### config.mk
export PLATFORM = asap7
export DESIGN_NAME = audio_tone_source
export DESIGN_NICKNAME = d
export VERILOG_FILES = /design/src/rtl/audio_tone_source.sv
export SDC_FILE = /design/constraint.sdc
export NUM_CORES = 1
export LEC_CHECK = 0
export CORE_MARGIN = 2
export CORE_UTILIZATION = 50
export CORNER = TC
export DETAILED_ROUTE_END_ITERATION = 10
export DONT_BUFFER_PORTS = 1
export PLACE_DENSITY = 0.68
export SLEW_MARGIN = 20
export SYNTH_ARGS = -nofsm -noshare
export SYNTH_HDL_FRONTEND = slang
export SYNTH_SLANG_ARGS = --single-unit
### constraint.sdc
# times in ps, capacitances in fF
create_clock -name clk -period 405 [get_ports clk]
set_input_delay 20.25 -clock clk [delete_from_list [all_inputs] [get_ports clk]]
set_output_delay 20.25 -clock clk [all_outputs]
set_load 5 [all_outputs]
### src/rtl/audio_tone_source.sv
// Stereo square-wave source for the DAC streaming channels: one L/R pair per handshake,
// toggling sign every half_period accepted pairs.
module audio_tone_source #(
  parameter int DATA_WIDTH = 16,
  parameter int HP_WIDTH   = 16
) (
  input  logic                  clk,
  input  logic                  reset,
  input  logic                  enable,
  input  logic [HP_WIDTH-1:0]   half_period,
  input  logic [DATA_WIDTH-1:0] left_amplitude,
  input  logic [DATA_WIDTH-1:0] right_amplitude,
  output logic [DATA_WIDTH-1:0] to_dac_left_channel_data,
  output logic                  to_dac_left_channel_valid,
  input  logic                  to_dac_left_channel_ready,
  output logic [DATA_WIDTH-1:0] to_dac_right_channel_data,
  output logic                  to_dac_right_channel_valid,
  input  logic                  to_dac_right_channel_ready,
  output logic                  tone_phase
);
  localparam int MW = DATA_WIDTH - 1;

  typedef enum logic [1:0] {IDLE, LOAD, SEND} state_t;

  state_t                       state;
  logic [HP_WIDTH-1:0]          cnt, hp_q;
  logic [1:0][MW-1:0]           amp_q, amp_in, amp_sel;
  logic [1:0][DATA_WIDTH-1:0]   data_q, sample;
  logic [1:0]                   vld, done, rdy, xfer;
  logic                         pair_done, wrap;
  logic                         unused_amp_msb;

  // Index 0 = left, 1 = right; amplitude MSB is dropped to keep a 15-bit magnitude.
  assign amp_in         = {right_amplitude[MW-1:0], left_amplitude[MW-1:0]};
  assign unused_amp_msb = left_amplitude[MW] ^ right_amplitude[MW];
  assign rdy            = {to_dac_right_channel_ready, to_dac_left_channel_ready};
  assign xfer           = done | (vld & rdy);
  assign pair_done      = &xfer;
  assign wrap           = (cnt == hp_q - HP_WIDTH'(1));
  // Config is only picked up at the first sample of a half-cycle.
  assign amp_sel        = (cnt == '0) ? amp_in : amp_q;

  for (genvar i = 0; i < 2; i++) begin : g_ch
    assign sample[i] = tone_phase ? {1'b0, amp_sel[i]}
                                  : DATA_WIDTH'(0) - {1'b0, amp_sel[i]};
  end

  always_ff @(posedge clk) begin
    if (reset) begin
      state      <= IDLE;
      vld        <= '0;
      done       <= '0;
      data_q     <= '0;
      tone_phase <= 1'b1;
      cnt        <= '0;
      hp_q       <= HP_WIDTH'(1);
      amp_q      <= '0;
    end else begin
      case (state)
        IDLE: if (enable) state <= LOAD;
        LOAD: begin
          if (cnt == '0) begin
            hp_q  <= (half_period == '0) ? HP_WIDTH'(1) : half_period;
            amp_q <= amp_in;
          end
          data_q <= sample;
          vld    <= 2'b11;
          done   <= '0;
          state  <= SEND;
        end
        SEND: begin
          vld  <= vld & ~rdy;
          done <= xfer;
          if (pair_done) begin
            if (wrap) begin
              cnt        <= '0;
              tone_phase <= ~tone_phase;
            end else begin
              cnt <= cnt + HP_WIDTH'(1);
            end
            state <= enable ? LOAD : IDLE;
          end
        end
        default: state <= IDLE;
      endcase
    end
  end

  assign to_dac_left_channel_data   = data_q[0];
  assign to_dac_right_channel_data  = data_q[1];
  assign to_dac_left_channel_valid  = vld[0];
  assign to_dac_right_channel_valid = vld[1];
endmodule

==> impl_metrics.ini, run 1 <==
[status]
status = finished, final reports clean

[yosys]
synthCells = 730
yosys-top-cells-count = DFFHQNx1, INVx1, AO21x1, NAND2x1, OA211x2
synth_seq_cells = 99
synth_top_area_share = 0.320
yosysMostFrequentCell = DFFHQNx1
synth_cell_type_count = 37
yosysWarnings = 1
synthFlopType = DFFHQNx1
ys_seq_area_frac = 0.320
avgSynthCellArea_um2 = 0.123
async_reset_ff_frac = 0
syn-cell-area_um2 = 90.1
synth_area_leaders = DFFHQNx1, OA211x2, AO21x1
post-synth-top-area-cell = DFFHQNx1
synthesis.nets = 783

[hold_path]
holdCritPathClass = input port to flop
hold_depth = 4

[setup_path]
cp-end-kind = flop
critPathKind = flop to flop
crit_path_max_fanout = 16
startpoint_type = flop
r2r-start = cnt[3]
cp-endpoint = to_dac_left_channel_data[13]
crit_start = cnt[3]
cp_data_arrival_time_ps = 451
critPathRequiredTime_ps = 462
rr_endpoint = to_dac_left_channel_data[13]
rrSetupSlack_ps = 11
ff2ff_path_depth = 9

[route]
vias = 7218
vias_per_cell = 7.59
ant_nets = 0
wl_per_cell_um = 2.30
totalWireLength_um = 2190
drc = 0
drt-initial-drc-count = 196
dr.pass1.iters = 4

[floorplanning]
io_pins = 88
die_width_um = 17.4
core-area_um2 = 176
start_util = 0.511
dieArea_um2 = 304
rows = 49
die_y_um = 17.4

[sta]
fin_setup_tns_ps = 0
slew_headroom = 0.524
finalHoldViolCount = 0
slew_violations = 0
rsz0062_at_grt = no
finalCritPeriodShare = 0.972
max_clock_freq_ghz = 2.54
skew_ps = 4.81
worst_slew_pin_slew_ps = 152
setup_viol = 0
period_needed_ps = 394
holdWs_ps = 3.27

[placed_design]
hpwl_um = 1530
place.gp.congestion = 0.589
io_buffers = 0

[clock_network]
cts_root_buffer = BUFx4
cts_inserted_buffers = 9
clk_path_buf_depth = 2
htree_num_levels = 3
clkTransAtPathRegs_ps = 31
tritoncts = done
cts.sinks = 99
cts_resized = 0
clk_latency_ps = 68

[grt]
grt_pass1_vias = 6617
grt_max_degree = 64
grt_pass1_wl_um = 3380
grt_use_total = 0.0863
overflow = 0

[pwr]
p_leak_nw = 95.3
pwr_density_cell_mw_per_mm2 = 6320
vdd_drop_max_mv = 2.15

[final_layout]
drive_above_1_share = 0.399
area_growth_pct = 14.0
nets = 901
antenna_cells = 0

[flow_run]
drv_cap = 0
## per-layer routing
layer  vias to the layer above  wire length (um)  global-route usage
M7                           -                 0                   0
M5                           0                85              0.0260
M4                          76               242              0.0254
M2                        3865               814               0.192
M3                         480              1050               0.174
M1                        2797                 -                   -
M6                           0                 0                   0
## cell type report
cell class	instances	area (um2)
clock buffer	11	1.24
multi-input combinational	508	54.1
clock inverter	5	0.423
sequential	99	28.9
timing repair buffer	158	12.1
tap	98	2.86
inverter	72	3.16
fill	914	73.7
## layout by cell type, fill, tap and decap left out, types with 3 or more instances in the layout
master,instances
AND3x1,50
INVx3,3
BUFx2,127
OA211x2,57
DFFHQNx1,99
OA31x2,5
OR5x1,6
BUFx4,9
NOR3x1,4
AOI21x1,13
OAI21x1,27
XOR2x2,18
NOR2x1,24
AO22x1,3
OA21x2,21
BUFx3,29
XNOR2x2,22
AND2x2,22
OR3x1,33
OR2x2,11
INVx1,71
AO21x1,65
AOI211x1,5
NAND3x1,4
NAND2x1,65
OR4x1,22
AND4x1,14
AO221x1,4
## flip-flops by register name (all words and copies together), names as in the netlist
| signal | flops |
|---|---|
| vld | 2 |
| tone_phase | 1 |
| cnt | 16 |
| to_dac_left_channel_data | 15 |
| amp_q | 30 |
| to_dac_right_channel_data | 15 |
| hp_q | 16 |
| done | 2 |
| state | 2 |
## how the worst min path moves through the flow
stage | startpoint | to | slack [ps]
2_1_floorplan | to_dac_right_channel_ready | vld[1] | 37
3_3_place_gp | reset | to_dac_right_channel_data[15] | 20
3_5_place_dp | reset | to_dac_right_channel_data[15] | 21
4_1_cts | right_amplitude[7] | to_dac_right_channel_data[7] | 0.05
5_1_grt | left_amplitude[7] | amp_q[7] | 0.9
6_report | right_amplitude[7] | to_dac_right_channel_data[7] | 3
## critical path, stage by stage (launching register included)
cell      delay [ps]
DFFHQNx1          74
AND4x2            49
NAND2x2           28
OR5x1             62
OA21x2            25
OA33x2            52
OR4x1             42
BUFx2             22
OAI21x1            7
BUFx2             19
## cells by family (layout without fill, tap and decap cells)
logic type,count (synthesis),after routing,synth area share
xor+xnor,40,40,0.0712
simple gates,262,262,0.275
flops,99,99,0.320
buf+inv,123,246,0.0790
compound gates,206,206,0.254
## where the power goes
group / switching (mW) / internal (mW)
sequential: 0.0142 / 0.312
clock: 0.105 / 0.0614
combinational: 0.0801 / 0.0765
total: 0.199 / 0.450
## through the flow
step / worst slack (ps) / util / instance area, um2 / instances / power (mW)
2_1_floorplan: 35.9 / - / 90.1 / 730 / 0.460
3_3_place_gp: 34.2 / 0.521 / 91.9 / 808 / 0.468
3_5_place_dp: 30.1 / 0.521 / 91.9 / 808 / 0.470
4_1_cts: 14.5 / 0.580 / 102 / 946 / 0.648
5_1_grt: 2.29 / 0.582 / 103 / 951 / 0.666
6_report: 11.3 / 0.582 / 103 / 951 / 0.649
## repair_timing
item | in CTS | in global routing
endpoints found under the hold margin | 65 | 5
hold buffers | 122 | 5
setup buffers | 0 | 0
Note: power is estimated with default switching activity, not from simulation.
==> run 2, diff against run 1 <==
--- a/config.mk
+++ b/config.mk
@@ -6,11 +6,10 @@
 export NUM_CORES = 1
 export LEC_CHECK = 0
 export CORE_MARGIN = 2
-export CORE_UTILIZATION = 50
+export CORE_UTILIZATION = 40
 export CORNER = TC
 export DETAILED_ROUTE_END_ITERATION = 10
 export DONT_BUFFER_PORTS = 1
-export PLACE_DENSITY = 0.68
 export SLEW_MARGIN = 20
 export SYNTH_ARGS = -nofsm -noshare
 export SYNTH_HDL_FRONTEND = slang
==> run 2 against run 1 <==
  * Wire length is 4.3% higher
  * Total power is 1.8% higher
  * Setup slack better by 1.5 ps
  * Critical path depth stayed put
  * Non-clock buffer count is 1 higher
  * Cell count is 1.2% higher
  * Critical endpoint unchanged
==> impl_metrics.ini, run 2 (same netlist as run 1, synthesis figures left out) <==
[status]
status = finished, final reports clean

[setup_path]
cp_data_arrival_time_ps = 449
crit_path_max_fanout = 16
startpoint_type = flop
critPathKind = flop to flop
critPathRequiredTime_ps = 461
cp-end-kind = flop

[floorplanning]
die_y_um = 19.0
start_util = 0.415
rows = 54
die_width_um = 19.0
io_pins = 88
dieArea_um2 = 361
core-area_um2 = 217

[route]
wl_m4_um = 257
drt-initial-drc-count = 204
routed-wl-m3_um = 999
totalWireLength_um = 2290
wl_per_cell_um = 2.38
vias = 7201
ant_nets = 0
vias_per_cell = 7.49
drc = 0
drt-m2-wl_um = 953
dr.pass1.iters = 4

[placed_design]
pre_cts_ws_ps = 25.8
placement.cell_area_um2 = 92.4
io_buffers = 0
place.gp.congestion = 0.559
dp.cells = 821
hpwl_um = 1630

[flow_run]
drv_cap = 0

[pwr]
power_uw = 661
p_leak_nw = 96.1
pwr_density_cell_mw_per_mm2 = 6390
vdd_drop_max_mv = 2.11

[final_layout]
top_regs = amp_q: 30 flops, cnt: 16 flops, hp_q: 16 flops
area_growth_pct = 14.7
drive_above_1_share = 0.399
fin_util = 0.476
nets = 902
mostFrequentLayoutCell = BUFx2
n_fill_cell = 1119
largest_reg_flops = 30
most-common-layout-cells = BUFx2, DFFHQNx1, INVx1
top_register = amp_q
stdcell_count = 962
antenna_cells = 0
fin_area_um2 = 103

[grt]
grt_max_degree = 64
grt_use_total = 0.0747
grt_pass1_wl_um = 3530
overflow = 0
grt_pass1_vias = 6523

[sta]
slew_headroom = 0.548
setup_viol = 0
finalCritPeriodShare = 0.968
slew_violations = 0
period_needed_ps = 392
fin_setup_tns_ps = 0
skew_ps = 6.43
finalHoldViolCount = 0
worst_slew_pin_slew_ps = 145
rsz0062_at_grt = no
fin_ws_ps = 12.8
holdWs_ps = 3.65
max_clock_freq_ghz = 2.55

[clock_network]
tritoncts = done
clk_path_buf_depth = 2
cts_inserted_buffers = 9
cts_resized = 0
clk_latency_ps = 69
htree_num_levels = 3
cts_root_buffer = BUFx4
cts.sinks = 99
clkTransAtPathRegs_ps = 31

[hold_path]
holdCritPathClass = input port to flop
run 2: critical path: stages (launching register included):
cell and delay, ps:
DFFHQNx1 70, AND4x2 47, NAND2x2 29, OR5x1 63, OA21x2 26, OA33x2 52
OR4x1 42, BUFx2 22, OAI21x1 7, BUFx2 19
run 2: final timing paths:
check	from	endpoint	slack [ps]	cells past startpoint
min	right_amplitude[7]	amp_q[22]	4	3
min reg2reg	to_dac_right_channel_data[7]	to_dac_right_channel_data[7]	66	2
max reg2reg	cnt[4]	to_dac_left_channel_data[13]	13	9
max	cnt[4]	to_dac_left_channel_data[13]	13	9
run 2: final cells by class:
class / instances / area [um2] / share of cell area
multi-input combinational: 508 / 54.1 / 0.524
sequential: 99 / 28.9 / 0.279
tap: 108 / 3.15 / 0.0305
clock inverter: 3 / 0.219 / 0.00212
inverter: 72 / 3.16 / 0.0306
timing repair buffer: 159 / 12.2 / 0.118
clock buffer: 13 / 1.62 / 0.0157
run 2: what timing repair did:
action                                 4_1_cts  5_1_grt
hold buffers                               122        2
setup endpoints to repair                    0        1
endpoints found under the hold margin       66        2
setup buffers                                0        1
run 2: routing by layer:
metal  GRT usage  vias to the layer above  share of wire
M1             -                     2799              -
M2         0.185                     3927           0.42
M3         0.136                      419           0.44
M4        0.0266                       56           0.11
M5        0.0176                        0          0.032
M6             0                        0              0
M7             0                        -              0
run 2: report_power, final:
group,switching (mW),internal [mW],total (mW)
clock,0.100,0.0771,0.177
sequential,0.0142,0.312,0.327
combinational,0.0805,0.0764,0.157
==> run 3, diff against run 2 <==
==> constraint.sdc (replaced) <==
# times in ps, capacitances in fF
create_clock -name clk -period 330 [get_ports clk]
set_input_delay 16.5 -clock clk [delete_from_list [all_inputs] [get_ports clk]]
set_output_delay 16.5 -clock clk [all_outputs]
set_load 5 [all_outputs]
==> run 3 against run 2 <==
  * The flow now finishes with violations (setup timing)
  * Via count increased by 8.7%
  * Core utilization increased by 5.2 points
  * Combinational power increased by 39%
  * Clock power increased by 34%
  * Flip-flop and latch count unchanged
  * Register-to-register slack got worse by 19 ps
  * Setup slack got worse by 19 ps
  * Clock skew decreased by 1.2 ps
==> impl_metrics.ini, run 3 (same netlist as run 1, synthesis figures left out) <==
[status]
status = finished, violations left
violations = setup timing

[final_layout]
most-common-layout-cells = BUFx2, DFFHQNx1, BUFx3
mostFrequentLayoutCell = BUFx2
antenna_cells = 0
largest_reg_flops = 30
area_growth_pct = 27.3
stdcell_count = 1075
top_register = amp_q
fin_util = 0.528
n_fill_cell = 1095
top_regs = amp_q: 30 flops, cnt: 16 flops, hp_q: 16 flops
nets = 1016
drive_above_1_share = 0.481

[sta]
holdWs_ps = 3.06
finalCritPeriodShare = 1.02
fin_ws_ps = -6.02
rsz0062_at_grt = yes
worst_slew_pin_slew_ps = 108
setup_viol = 10
skew_ps = 5.20
slew_headroom = 0.664
max_clock_freq_ghz = 2.98
slew_violations = 0
finalHoldViolCount = 0
period_needed_ps = 336

[setup_path]
crit_path_max_fanout = 8
worstPathCellList = AND5x2, AND4x2, OA211x2, NOR2x1, OR5x1, BUFx3, OR4x1, OA21x2
critPathKind = flop to flop
critPathRequiredTime_ps = 394
path_delay_family = simple AND/OR/NAND/NOR gates
critPathSlowestCell = DFFHQNx1
cp-end-kind = flop
cp_data_arrival_time_ps = 400
path_buf_inv = 1
slowest_delay_ps = 61
startpoint_type = flop

[floorplanning]
io_pins = 88
rows = 54
core-area_um2 = 217
die_width_um = 19.0
die_y_um = 19.0
start_util = 0.415
dieArea_um2 = 361

[clock_network]
clk_path_buf_depth = 2
clk_latency_ps = 68
tritoncts = done
htree_num_levels = 3
cts_inserted_buffers = 9
cts.sinks = 99
clkTransAtPathRegs_ps = 31
cts_root_buffer = BUFx4

[grt]
grt_pass1_wl_um = 3670
overflow = 0
grt_max_degree = 40
grt_use_total = 0.0782
grt_pass1_vias = 6945

[route]
drt-initial-drc-count = 165
dr.pass1.iters = 4
ant_nets = 0
wl_per_cell_um = 2.28
vias = 7831
totalWireLength_um = 2450
drc = 0
vias_per_cell = 7.28

[placed_design]
hpwl_um = 1710
place.gp.congestion = 0.585
dp.cells = 870
io_buffers = 0

[flow_run]
drv_cap = 0

[pwr]
vdd_drop_max_mv = 2.14
power_uw = 855
p_leak_nw = 117
pwr_density_cell_mw_per_mm2 = 7450

[hold_path]
holdCritPathClass = input port to flop
==> run 3: per-stage QoR <==
stage	worst slack, ps	area [um2]	setup TNS (ps)
2_1_floorplan	-27.3	90.9	-273
3_3_place_gp	-15.6	97.5	-80.5
3_5_place_dp	-20.9	97.5	-130
4_1_cts	-5.46	113	-12.9
5_1_grt	-13.9	115	-224
6_report	-6.02	115	-20.2
==> run 3: path summary, 6_finish.rpt <==
path | cells past startpoint | to | from | slack [ps]
max | 8 | tone_phase | hp_q[0] | -6
min | 5 | to_dac_left_channel_data[13] | left_amplitude[13] | 3
max reg2reg | 8 | tone_phase | hp_q[0] | -6
min reg2reg | 2 | to_dac_left_channel_data[15] | to_dac_left_channel_data[15] | 67
==> run 3: what timing repair did <==
action,CTS,global route
endpoints found under the hold margin,69,3
hold buffers,163,3
setup buffers,9,11
pin swaps,17,31
endpoints found under the setup margin,29,38
cloned,1,3
gates resized for setup,9,17
==> run 3: layout make-up <==
| class | instances | area (um2) | area share |
|---|---|---|---|
| clock inverter | 3 | 0.496 | 0.00432 |
| inverter | 72 | 3.18 | 0.0277 |
| multi-input combinational | 508 | 54.9 | 0.479 |
| tap | 108 | 3.15 | 0.0274 |
| clock buffer | 12 | 1.76 | 0.0154 |
| sequential | 99 | 28.9 | 0.252 |
| timing repair buffer | 273 | 22.4 | 0.195 |
==> run 3: per-layer routing <==
| metal | global-route usage | vias up | part of all wire | wire length [um] |
|---|---|---|---|---|
| M7 | 0 | - | 0 | 0 |
| M6 | 0 | 0 | 0 | 0 |
| M4 | 0.0257 | 69 | 0.11 | 280 |
| M5 | 0.0200 | 2 | 0.031 | 76 |
| M3 | 0.147 | 514 | 0.45 | 1100 |
| M1 | - | 3025 | - | - |
| M2 | 0.189 | 4221 | 0.40 | 992 |
==> run 3: where the power goes <==
| group | total [mW] | internal [mW] | switching, mW |
|---|---|---|---|
| combinational | 0.219 | 0.113 | 0.106 |
| clock | 0.237 | 0.110 | 0.127 |
| sequential | 0.399 | 0.383 | 0.0156 |
==> run 3: worst register-to-register path, stage delays in order, from the launching register on <==
cell      delay (ps)
DFFHQNx1          61
AND5x2            56
AND4x2            46
OA211x2           30
NOR2x1             9
OR5x1             50
BUFx3             25
OR4x1             37
OA21x2            19
